--- src/rtl/slot_grant_counter_if.sv ---
// rtl/slot_grant_counter_if.sv - request/grant and slot timing signals of the slot grant counter
interface slot_grant_counter_if #(
    parameter int CNT_W  = 4,
    parameter int NUM_CH = 8,
    parameter int CH_W   = 3
);
    logic              en;
    logic              start;
    logic              mode_oneshot;
    logic [CNT_W-1:0]  slot_last;
    logic [NUM_CH-1:0] ch_req;
    logic [CNT_W-1:0]  cnt;
    logic [CH_W-1:0]   ch_sel;
    logic              gnt_done;
    logic              count_done;
    logic              busy;

    modport master (
        output en, start, mode_oneshot, slot_last, ch_req,
        input  cnt, ch_sel, gnt_done, count_done, busy
    );

    modport slave (
        input  en, start, mode_oneshot, slot_last, ch_req,
        output cnt, ch_sel, gnt_done, count_done, busy
    );
endinterface

--- src/rtl/slot_grant_counter.sv ---
// rtl/slot_grant_counter.sv - round-robin time-slice grant timer over NUM_CH channels
module slot_grant_counter #(
    parameter int                CNT_W    = 4,
    parameter int                NUM_CH   = 8,
    parameter int                CH_W     = 3,
    parameter logic [CNT_W-1:0]  DEF_LAST = 4'd9
) (
    input  logic                 Clk,
    input  logic                 count_reset,
    slot_grant_counter_if.slave  bus
);
    typedef enum logic {IDLE, GRANT} state_t;

    state_t           state, state_n;
    logic [CNT_W-1:0] cnt, cnt_n;
    logic [CNT_W-1:0] last_q, last_n;
    logic [CH_W-1:0]  ch_sel, ch_sel_n;
    logic [CH_W-1:0]  ptr, ptr_n;
    logic [CH_W-1:0]  ch_inc;

    // Search wraps at NUM_CH, so indices above NUM_CH-1 are never produced.
    function automatic logic [CH_W-1:0] next_req(input logic [CH_W-1:0] p,
                                                 input logic [NUM_CH-1:0] req);
        logic            found;
        logic [CH_W-1:0] r;
        int              idx;
        found = 1'b0;
        r     = p;
        for (int k = 0; k < NUM_CH; k++) begin
            idx = int'(p) + k;
            if (idx >= NUM_CH) idx = idx - NUM_CH;
            if (!found && req[idx]) begin
                found = 1'b1;
                r     = CH_W'(idx);
            end
        end
        return r;
    endfunction

    assign ch_inc = (ch_sel == CH_W'(NUM_CH - 1)) ? '0 : ch_sel + 1'b1;

    always_ff @(posedge Clk or posedge count_reset) begin
        if (count_reset) begin
            state  <= IDLE;
            cnt    <= '0;
            ch_sel <= '0;
            ptr    <= '0;
            last_q <= DEF_LAST;
        end else begin
            state  <= state_n;
            cnt    <= cnt_n;
            ch_sel <= ch_sel_n;
            ptr    <= ptr_n;
            last_q <= last_n;
        end
    end

    always_comb begin
        state_n  = state;
        cnt_n    = cnt;
        ch_sel_n = ch_sel;
        ptr_n    = ptr;
        last_n   = last_q;
        case (state)
            IDLE: begin
                if (bus.start && (bus.ch_req != '0)) begin
                    state_n  = GRANT;
                    ch_sel_n = next_req(ptr, bus.ch_req);
                    cnt_n    = '0;
                    last_n   = bus.slot_last;
                end
            end
            GRANT: begin
                if (bus.en) begin
                    if (cnt != last_q) begin
                        cnt_n = cnt + 1'b1;
                    end else begin
                        // Slot end: the next slot starts on the following edge with no gap.
                        ptr_n = ch_inc;
                        cnt_n = '0;
                        if (bus.mode_oneshot || (bus.ch_req == '0)) begin
                            state_n = IDLE;
                        end else begin
                            ch_sel_n = next_req(ch_inc, bus.ch_req);
                            last_n   = bus.slot_last;
                        end
                    end
                end
            end
            default: state_n = IDLE;
        endcase
    end

    assign bus.cnt        = cnt;
    assign bus.ch_sel     = ch_sel;
    assign bus.busy       = (state == GRANT);
    assign bus.gnt_done   = (state == GRANT) && (cnt < last_q);
    assign bus.count_done = (state == GRANT) && (cnt == last_q);
endmodule

--- src/flat_wrapper.sv ---
// flat-port wrapper written by rule: the top's interface ports become plain ports
module slot_grant_counter_flat 
#(
    parameter int                CNT_W    = 4,
    parameter int                NUM_CH   = 8,
    parameter int                CH_W     = 3,
    parameter logic [CNT_W-1:0]  DEF_LAST = 4'd9
)
  (Clk, count_reset, bus_en, bus_start, bus_mode_oneshot, bus_slot_last, bus_ch_req, bus_cnt, bus_ch_sel, bus_gnt_done, bus_count_done, bus_busy);
  slot_grant_counter_if #(.CNT_W(CNT_W), .NUM_CH(NUM_CH), .CH_W(CH_W)) bus_i ();
  input  logic Clk;
  input  logic count_reset;
  input wire logic [$bits(bus_i.en)-1:0] bus_en;
  input wire logic [$bits(bus_i.start)-1:0] bus_start;
  input wire logic [$bits(bus_i.mode_oneshot)-1:0] bus_mode_oneshot;
  input wire logic [$bits(bus_i.slot_last)-1:0] bus_slot_last;
  input wire logic [$bits(bus_i.ch_req)-1:0] bus_ch_req;
  output wire logic [$bits(bus_i.cnt)-1:0] bus_cnt;
  output wire logic [$bits(bus_i.ch_sel)-1:0] bus_ch_sel;
  output wire logic [$bits(bus_i.gnt_done)-1:0] bus_gnt_done;
  output wire logic [$bits(bus_i.count_done)-1:0] bus_count_done;
  output wire logic [$bits(bus_i.busy)-1:0] bus_busy;
  assign bus_i.en = bus_en;
  assign bus_i.start = bus_start;
  assign bus_i.mode_oneshot = bus_mode_oneshot;
  assign bus_i.slot_last = bus_slot_last;
  assign bus_i.ch_req = bus_ch_req;
  assign bus_cnt = bus_i.cnt;
  assign bus_ch_sel = bus_i.ch_sel;
  assign bus_gnt_done = bus_i.gnt_done;
  assign bus_count_done = bus_i.count_done;
  assign bus_busy = bus_i.busy;
  slot_grant_counter #(.CNT_W(CNT_W), .NUM_CH(NUM_CH), .CH_W(CH_W), .DEF_LAST(DEF_LAST)) u_core (.Clk(Clk), .count_reset(count_reset), .bus(bus_i));
endmodule
--- config.mk ---
export PLATFORM = ihp-sg13g2
export DESIGN_NAME = slot_grant_counter_flat
export DESIGN_NICKNAME = d
export VERILOG_FILES = /design/src/rtl/slot_grant_counter_if.sv /design/src/rtl/slot_grant_counter.sv /design/src/flat_wrapper.sv
export SDC_FILE = /design/constraint.sdc
export NUM_CORES = 1
export LEC_CHECK = 0
export BUFFER_PORTS_ARGS = -buffer_cell sg13g2_buf_2
export CAP_MARGIN = 5
export CORE_MARGIN = 24
export CORE_UTILIZATION = 68
export DETAILED_ROUTE_END_ITERATION = 16
export PLACE_DENSITY = 0.89
export SETUP_SLACK_MARGIN = 0.1
export SLEW_MARGIN = 10
export SYNTH_ARGS = -nofsm -noshare
export SYNTH_HDL_FRONTEND = slang
export SYNTH_SLANG_ARGS = --single-unit
--- constraint.sdc ---
create_clock -name Clk -period 4.7 [get_ports Clk]
set_input_delay 0 -clock Clk [delete_from_list [all_inputs] [get_ports Clk]]
set_output_delay 0 -clock Clk [all_outputs]
set_load 0.01 [all_outputs]
==> flow_metrics.tcl, run 1 <==
set metrics [dict create \
    drtIter0Drc 291 \
    multi_input_area_um2 3360 \
    p_sw_w 0.000598 \
    path_max_fanout 7 \
    syn-num-nets 361 \
    min_from "bus_slot_last[2]" \
    row_count 21 \
    wl_per_cell_um 25.8 \
    post_cts_resize_count 0 \
    ys.warnings.count 1 \
    ys_types 37 \
    yosysSeqAreaShare 0.152 \
    finClkSkew_ns 0.00557 \
    synthCells 344 \
    gp_congestion 0.483 \
    p_comb_frac 0.735 \
    setup_viol 0 \
    peakVddDrop_mv 1.76 \
    crit_arrival_ns 2.02 \
    status "complete, no violations" \
    initial_core_util 0.727 \
    clockBufferDepth 2 \
    drv_fanout 0 \
    cts_made_buffers 5 \
    io_pins 27 \
    antenna_cells 0 \
    avgViaCountPerCell 6.99 \
    cts-root-buf "buf_4" \
    relSlewSlack 0.882 \
    setup.worst_path.start_class "flip-flop" \
    grt_pass1_wl_um 16100 \
    switching_share 0.434 \
    min_path_type "in -> reg" \
    r2r_cells 10 \
    netlist_area_um2 4850 \
    clkTransAtPathRegs_ns 0.04 \
    critical_path_required_ns 4.74 \
    dp_worst_setup_slack_ns 2.76 \
    maxSlewViolCount 0 \
    core-area_um2 6670 \
    drive_above_1_share 0.124 \
    cts_tree "built" \
    tapCellCount 0 \
    grt_max_degree 9 \
    drv_cap 0 \
    wl_metal3_um 4060 \
    tightest_slew_ns 0.297 \
    drc 0 \
    ys_seq_elements 15 \
    post-route-min-period_ns 1.97 \
    power_density_nw_per_um2 285 \
    clkSinkCount 15 \
    grt_setup_unrepaired "false" \
    fin_crit_sh 0.420 \
    wl_metal4_um 755 \
    top_layer_used "Metal4" \
    wl_metal2_um 4940 \
    whs_ns 0.0189 \
    timing.rr.end "u_core.bus.ch_sel[2]" \
    power_frac_seq 0.216 \
    wl_um 9750 \
    grt_overflow 0 \
    worstReg2RegStart "u_core.bus.ch_sel[0]" \
    end_kind "flip-flop" \
    reg2reg_slack_ns 2.73 \
    antenna_left 0 \
    fmax_ghz 0.507 \
    htreeDepth 2 \
    clockPowerShare 0.050 \
    nets 396 \
    dp_hpwl_um 7740 \
    whs_endpoint "u_core.last_q[2]" \
    leakagePower_nw 142 \
    hold_viol 0 \
    die_w_um 132 \
    ys.flop_type "dfrbpq_1" \
    tns_ns 0 \
    antenna_found_initial 0 \
    die-area_um2 17500 \
    dr.pass1.iters 4 \
    routed-via-count 2642 \
    areaGrowthSynthToFinish_pct -0.225 \
    setup_slack_ns 2.73 \
    die_h_um 132 \
    grt_use_total 0.0763 \
    whs_path_depth 2 \
    port_buffers 26 \
    seqCellArea_um2 735 \
    p_int_w 0.000780 \
    syn_avg_cell_area_um2 14.1 \
    grt_pass1_vias 2581 \
    fillers 315 \
    path_class "reg -> reg" \
    total_power_w 0.00138 \
    insertion_delay_ns 0.18 \
]
## final cells by class
class / count / share of cell area
Clock inverter: 1 / 0.00112
Clock buffer: 5 / 0.0150
Timing Repair Buffer: 65 / 0.111
Sequential cell: 15 / 0.152
Inverter: 20 / 0.0266
Multi-Input combinational cell: 272 / 0.694
## cells in the final DEF, fill, tap and decap left out, types with 9 or more instances in the layout
cell type,n
and2_1,14
a21oi_1,23
inv_1,18
mux2_1,20
o21ai_1,41
dfrbpq_1,15
a21o_1,11
mux4_1,18
nand2b_1,14
nand2_1,28
a22oi_1,9
nand3_1,10
buf_2,26
nor2_1,23
buf_1,37
## power groups by stage
| stage | Clock [W] | Sequential [W] | Combinational, W |
|---|---|---|---|
| global placement | 0 | 0.000297 | 0.000965 |
| global route | 0.0000752 | 0.000304 | 0.00111 |
| CTS | 0.0000686 | 0.000297 | 0.000996 |
| detailed placement | 0 | 0.000299 | 0.000990 |
| finish | 0.0000685 | 0.000297 | 0.00101 |
| floorplan | 0 | 0.000290 | 0.000898 |
## cell usage after synthesis (all sizes together), types with 8 or more instances
cell    count  area share
o21ai      41       0.077
buf        37        0.13
nand2      28       0.042
mux2       26        0.10
a21oi      25       0.049
nor2       25       0.039
inv        20       0.027
mux4       18        0.14
dfrbpq     15        0.15
and2       14       0.026
nand2b     14       0.026
a21o       11       0.029
nand3      10       0.019
a22oi       9       0.020
nor2b       9       0.018
or2         8       0.015
## worst max-delay path by stage
| stage | startpoint | end | cells after the start |
|---|---|---|---|
| final | u_core.bus.ch_sel[0] | u_core.bus.ch_sel[2] | 10 |
| after global routing | u_core.bus.ch_sel[2] | u_core.bus.ch_sel[2] | 10 |
| after CTS | u_core.bus.ch_sel[0] | u_core.bus.ch_sel[2] | 10 |
| after detailed placement | u_core.bus.ch_sel[0] | u_core.bus.ch_sel[2] | 10 |
| after global placement | u_core.bus.ch_sel[0] | u_core.bus.ch_sel[0] | 10 |
| after floorplan | u_core.bus.ch_sel[0] | u_core.bus.ch_sel[0] | 9 |
## per-layer routing
layer | vias to the layer above | GRT usage
Metal2 | 1202 | 0.205
Metal5 | - | 0
Metal3 | 126 | 0.109
Metal4 | 0 | 0.00288
Metal1 | 1314 | -
## registers in the layout, indices dropped and copies added (netlist names)
| signal | cells |
|---|---|
| u_core.bus.cnt | 4 |
| u_core.bus.busy | 1 |
| u_core.last_q | 4 |
| u_core.ptr | 3 |
| u_core.bus.ch_sel | 3 |
## through the flow
| stage | util | std cells | instance area, µm² |
|---|---|---|---|
| 2_1_floorplan | - | 344 | 4850 |
| 6_report | 0.726 | 378 | 4840 |
| 3_5_place_dp | 0.709 | 370 | 4730 |
| 4_1_cts | 0.726 | 378 | 4840 |
| 5_1_grt | 0.726 | 378 | 4840 |
| 3_3_place_gp | 0.709 | 370 | 4730 |
## worst max-delay path, cell delays in order (launching register included)
cell and delay, ns:
dfrbpq_1 0.22, buf_1 0.18, buf_1 0.24, mux2_2 0.26, mux2_1 0.18, a21oi_1 0.12, nand2_1 0.15, nor2_2 0.16
a21o_1 0.16, a22oi_1 0.10, o21ai_1 0.07
## cells by family after synthesis
| logic type | share of synthesized area |
|---|---|
| DFF | 0.152 |
| buffers and inverters | 0.156 |
| muxes | 0.241 |
| xor gates and xnor gates | 0.0269 |
| and+or+nand+nor | 0.232 |
| AOI/OAI and AO/OA | 0.193 |
## repair_timing
action / CTS / global route
hold buffers: 2 / 0
hold endpoints to repair: 2 / 0
setup buffers: 0 / 0
(Power assumes the default switching activity.)
==> run 2, diff against run 1 <==
- CORE_UTILIZATION: 68 -> 63
- PLACE_DENSITY: 0.89 -> 0.83
- clock period: 4.7 -> 2.05 ns (I/O delays scaled with it)
==> flow_metrics.tcl, run 2 (synthesis results as in run 1) <==
set metrics [dict create \
    status "complete, no violations" \
    whs_path_depth 2 \
    power_frac_seq 0.225 \
    routed-via-count 2649 \
    avgViaCountPerCell 6.99 \
    worstReg2RegStart "u_core.bus.ch_sel[0]" \
    path_max_fanout 8 \
    final_area_um2 4870 \
    hold_viol 0 \
    nets 397 \
    grt_pass1_vias 2500 \
    die_w_um 136 \
    grt_use_total 0.0739 \
    clkTransAtPathRegs_ns 0.04 \
    insertion_delay_ns 0.18 \
    tns_ns 0 \
    whs_endpoint "u_core.last_q[1]" \
    grt_pass1_wl_um 15800 \
    metal3_usage 0.103 \
    post-route-min-period_ns 1.80 \
    reg2reg_slack_ns 0.25 \
    grt_max_degree 9 \
    clkSinkCount 15 \
    end_kind "flip-flop" \
    p_sw_w 0.00138 \
    fin_crit_sh 0.876 \
    antenna_cells 0 \
    min_from "bus_slot_last[1]" \
    setup_viol 0 \
    power_density_nw_per_um2 654 \
    port_buffers 26 \
    top_regs "u_core.bus.cnt (4), u_core.last_q (4)" \
    antenna_found_initial 0 \
    drv_cap 0 \
    fmax_ghz 0.557 \
    r2r_cells 9 \
    antenna_left 0 \
    htreeDepth 2 \
    cts-root-buf "buf_4" \
    drc 0 \
    crit_arrival_ns 1.83 \
    tapCellCount 0 \
    cp_cell_sequence "buf_1 -> inv_8 -> mux2_1 -> a22oi_1 -> nand4_1 -> nor2b_2 -> o21ai_1 -> mux2_1 -> a221oi_1" \
    grt_setup_unrepaired "false" \
    path_class "reg -> reg" \
    crit_top_cell "mux2_1" \
    busiest_layer "Metal2" \
    min_path_type "in -> reg" \
    clockPowerShare 0.050 \
    areaGrowthSynthToFinish_pct 0.412 \
    initial_core_util 0.668 \
    dr.pass1.iters 4 \
    wl_um 9780 \
    core-area_um2 7260 \
    gp_congestion 0.499 \
    finClkSkew_ns 0.00198 \
    metal2_usage 0.204 \
    critical_path_required_ns 2.08 \
    die_h_um 136 \
    dp_hpwl_um 7950 \
    grt_overflow 0 \
    wl_per_cell_um 25.8 \
    use_metal4 0.000509 \
    critPathSlowestCell "nand4_1" \
    io_pins 27 \
    switching_share 0.432 \
    p_int_w 0.00181 \
    setup.worst_path.start_class "flip-flop" \
    slowest_delay_ns 0.27 \
    placed_area_um2 4760 \
    clockBufferDepth 2 \
    die-area_um2 18400 \
    peakVddDrop_mv 4.16 \
    drv_fanout 0 \
    cts_made_buffers 5 \
    cts_tree "built" \
    timing.rr.end "u_core.bus.ch_sel[0]" \
    relSlewSlack 0.896 \
    final_common_cell "o21ai_1" \
    leakagePower_nw 175 \
    final_cell_mix "o21ai_1, buf_1, buf_2" \
    drive_above_1_share 0.137 \
    p_comb_frac 0.725 \
    row_count 22 \
    maxSlewViolCount 0 \
    tightest_slew_ns 0.260 \
    drtIter0Drc 222 \
]
==> run 2: cell types whose count changed in the layout (fill, tap and decap cells not counted), sizes merged <==
cell  before  now
buf       68   69
==> run 2: power by group through the flow <==
stage | sequential [W] | clock [W] | combinational [W]
5_1_grt | 0.000737 | 0.000173 | 0.00252
4_1_cts | 0.000719 | 0.000160 | 0.00229
3_3_place_gp | 0.000716 | 0 | 0.00222
3_5_place_dp | 0.000721 | 0 | 0.00228
2_1_floorplan | 0.000664 | 0 | 0.00206
6_report | 0.000717 | 0.000158 | 0.00231
==> run 2: routing by layer <==
metal | up-vias | wire, µm
Metal1 | 1313 | -
Metal2 | 1231 | 5070
Metal3 | 105 | 4120
Metal4 | 0 | 583
Metal5 | - | 0
==> run 2: worst max path at each step <==
stage                    startpoint  slack (ns)                   end
2_1_floorplan  u_core.bus.ch_sel[0]        0.55  u_core.bus.ch_sel[0]
3_3_place_gp   u_core.bus.ch_sel[0]        0.34  u_core.bus.ch_sel[0]
4_1_cts        u_core.bus.ch_sel[0]        0.22  u_core.bus.ch_sel[0]
3_5_place_dp   u_core.bus.ch_sel[0]        0.25  u_core.bus.ch_sel[0]
5_1_grt        u_core.bus.ch_sel[0]        0.12  u_core.bus.ch_sel[0]
6_report       u_core.bus.ch_sel[0]        0.25  u_core.bus.ch_sel[0]
==> run 2: metrics by stage <==
step	hold WS, ns	total power, W	setup WS, ns	util	std cells
finish	0.0162	0.00319	0.255	0.670	379
global route	0.0124	0.00343	0.119	0.670	379
CTS	0.0154	0.00316	0.223	0.670	379
detailed placement	0.151	0.00300	0.246	0.655	371
global placement	0.141	0.00293	0.343	0.655	371
floorplan	0.0814	0.00272	0.548	-	344
==> run 2: repair_timing <==
action	CTS	global route
resized for setup	0	1
hold buffers	2	0
setup buffers	0	0
setup endpoints to repair	0	1
hold endpoints to repair	2	0
==> run 2: critical path, delay by kind of cell (launching register included) <==
kind                   cells  cell delay, ns
AOI/OAI and AO/OA          3            0.45
buffers and inverters      2            0.32
DFF                        1            0.25
muxes                      2            0.27
and+or+nand+nor            2            0.35
==> run 2: layout make-up <==
class / instances / area [µm²]
multi-input combinational: 272 / 3360
fill: 393 / 2400
sequential: 15 / 735
timing repair buffer: 66 / 568
inverter: 20 / 129
clock buffer: 5 / 72.6
clock inverter: 1 / 5.44
==> run 3, diff against run 2 <==
- clock period: 2.05 -> 1.9 ns (I/O delays scaled with it)
==> flow_metrics.tcl, run 3 (synthesis results as in run 1) <==
set metrics [dict create \
    areaGrowthSynthToFinish_pct 1.23 \
    drc 0 \
    final_common_cell "o21ai_1" \
    p_int_w 0.00196 \
    cts-root-buf "buf_4" \
    htreeDepth 2 \
    drtIter0Drc 259 \
    crit_arrival_ns 1.76 \
    antenna_left 0 \
    drv_fanout 0 \
    min_path_type "in -> reg" \
    setup_slack_ns 0.179 \
    instances_no_fill 384 \
    dr.pass1.iters 4 \
    insertion_delay_ns 0.18 \
    finClkSkew_ns 0.00134 \
    p_sw_w 0.00150 \
    dp_hpwl_um 8170 \
    cp_cell_sequence "buf_2 -> buf_1 -> a21oi_1 -> a22oi_1 -> nand4_1 -> nor2b_2 -> o21ai_1 -> mux2_1 -> a221oi_1" \
    gp_congestion 0.510 \
    dp_worst_setup_slack_ns 0.217 \
    p_comb_frac 0.726 \
    power_density_nw_per_um2 706 \
    tapCellCount 0 \
    critical_path_required_ns 1.94 \
    top_regs "u_core.bus.cnt (4), u_core.last_q (4)" \
    antenna_found_initial 0 \
    wl_um 10100 \
    wl_per_cell_um 26.3 \
    dp_cells 373 \
    clockPowerShare 0.049 \
    grt_setup_unrepaired "false" \
    fillers 399 \
    drive_above_1_share 0.141 \
    clockBufferDepth 2 \
    fin_crit_sh 0.906 \
    port_buffers 26 \
    drv_cap 0 \
    cts_tree "built" \
    die-area_um2 18400 \
    grt_pass1_vias 2657 \
    switching_share 0.434 \
    path_buf_inv 2 \
    grt_use_total 0.0756 \
    die_h_um 136 \
    status "complete, no violations" \
    routed-via-count 2683 \
    antenna_cells 0 \
    critPathSlowestCell "dfrbpq_1" \
    io_pins 27 \
    nets 402 \
    tightest_slew_ns 0.315 \
    core-area_um2 7260 \
    setup.worst_path.start_class "flip-flop" \
    reg2reg_slack_ns 0.18 \
    relSlewSlack 0.874 \
    grt_max_degree 9 \
    peakVddDrop_mv 6.52 \
    fmax_ghz 0.581 \
    slowest_delay_ns 0.29 \
    die_w_um 136 \
    cts_made_buffers 5 \
    power_frac_seq 0.224 \
    avgViaCountPerCell 6.99 \
    grt_overflow 0 \
    maxSlewViolCount 0 \
    path_class "reg -> reg" \
    clkTransAtPathRegs_ns 0.04 \
    clkSinkCount 15 \
    post-route-min-period_ns 1.72 \
    row_count 22 \
    crit_family "compound AO/OA/AOI/OAI gates" \
    path_max_fanout 8 \
    tns_ns 0 \
    end_kind "flip-flop" \
    grt_pass1_wl_um 16200 \
    hold_viol 0 \
    initial_core_util 0.668 \
    final_cell_mix "o21ai_1, buf_1, buf_2" \
    leakagePower_nw 170 \
    setup_viol 0 \
]
run 3: changes by cell type in the layout (fill, tap and decap cells not counted), sizes merged:
cell,change
buf,+5
run 3: path summary, 6_finish.rpt:
path                                 startpoint              endpoint  cells after the start
max                        u_core.bus.ch_sel[1]  u_core.bus.ch_sel[0]                      9
min                            bus_slot_last[2]      u_core.last_q[2]                      2
max reg2reg                u_core.bus.ch_sel[1]  u_core.bus.ch_sel[0]                      9
min reg2reg                    u_core.last_q[0]      u_core.last_q[0]                      2
max in group asynchronous           count_reset         u_core.ptr[0]                      3
min in group asynchronous           count_reset      u_core.last_q[0]                      2
run 3: power by group through the flow:
stage | logic [W] | registers [W] | clock network, W
6_report | 0.00252 | 0.000778 | 0.000171
5_1_grt | 0.00274 | 0.000796 | 0.000188
4_1_cts | 0.00247 | 0.000776 | 0.000174
3_5_place_dp | 0.00246 | 0.000778 | 0
3_3_place_gp | 0.00237 | 0.000772 | 0
2_1_floorplan | 0.00222 | 0.000716 | 0
run 3: stage by stage:
stage                     power, W   util  hold slack [ns]  instance area (µm²)
after floorplan            0.00294      -           0.0814                 4850
after global placement     0.00314  0.657            0.142                 4770
after detailed placement   0.00324  0.657            0.154                 4770
after CTS                  0.00342  0.672           0.0217                 4880
after global routing       0.00372  0.676           0.0170                 4910
final                      0.00347  0.676           0.0221                 4910
run 3: repair_timing:
action                     in CTS  in global routing
gates resized for setup         0                  2
hold buffers                    2                  0
setup endpoints to repair       0                  2
hold endpoints to repair        2                  0
setup buffers                   0                  3
run 3: worst register-to-register path, stage delays in order, from the launching register on:
cell      delay, ns
dfrbpq_1       0.29
buf_2          0.17
buf_1          0.17
a21oi_1        0.11
a22oi_1        0.19
nand4_1        0.22
nor2b_2        0.08
o21ai_1        0.07
mux2_1         0.14
a221oi_1       0.15
run 3: metal layers:
layer   global-route usage  wire, µm  vias to the layer above
Metal5                   0         0                        -
Metal4             0.00483       832                        0
Metal3               0.108      4190                      133
Metal2               0.201      5080                     1228
Metal1                   -         -                     1322
run 3: layout make-up:
type                    count  area (µm²)  area share
repair buffers             71         606       0.123
clock buffers               5        72.6      0.0148
flip-flops and latches     15         737       0.150
clock inverters             1        5.44     0.00111
multi-input cells         272        3360       0.684
inverters                  20         129      0.0262
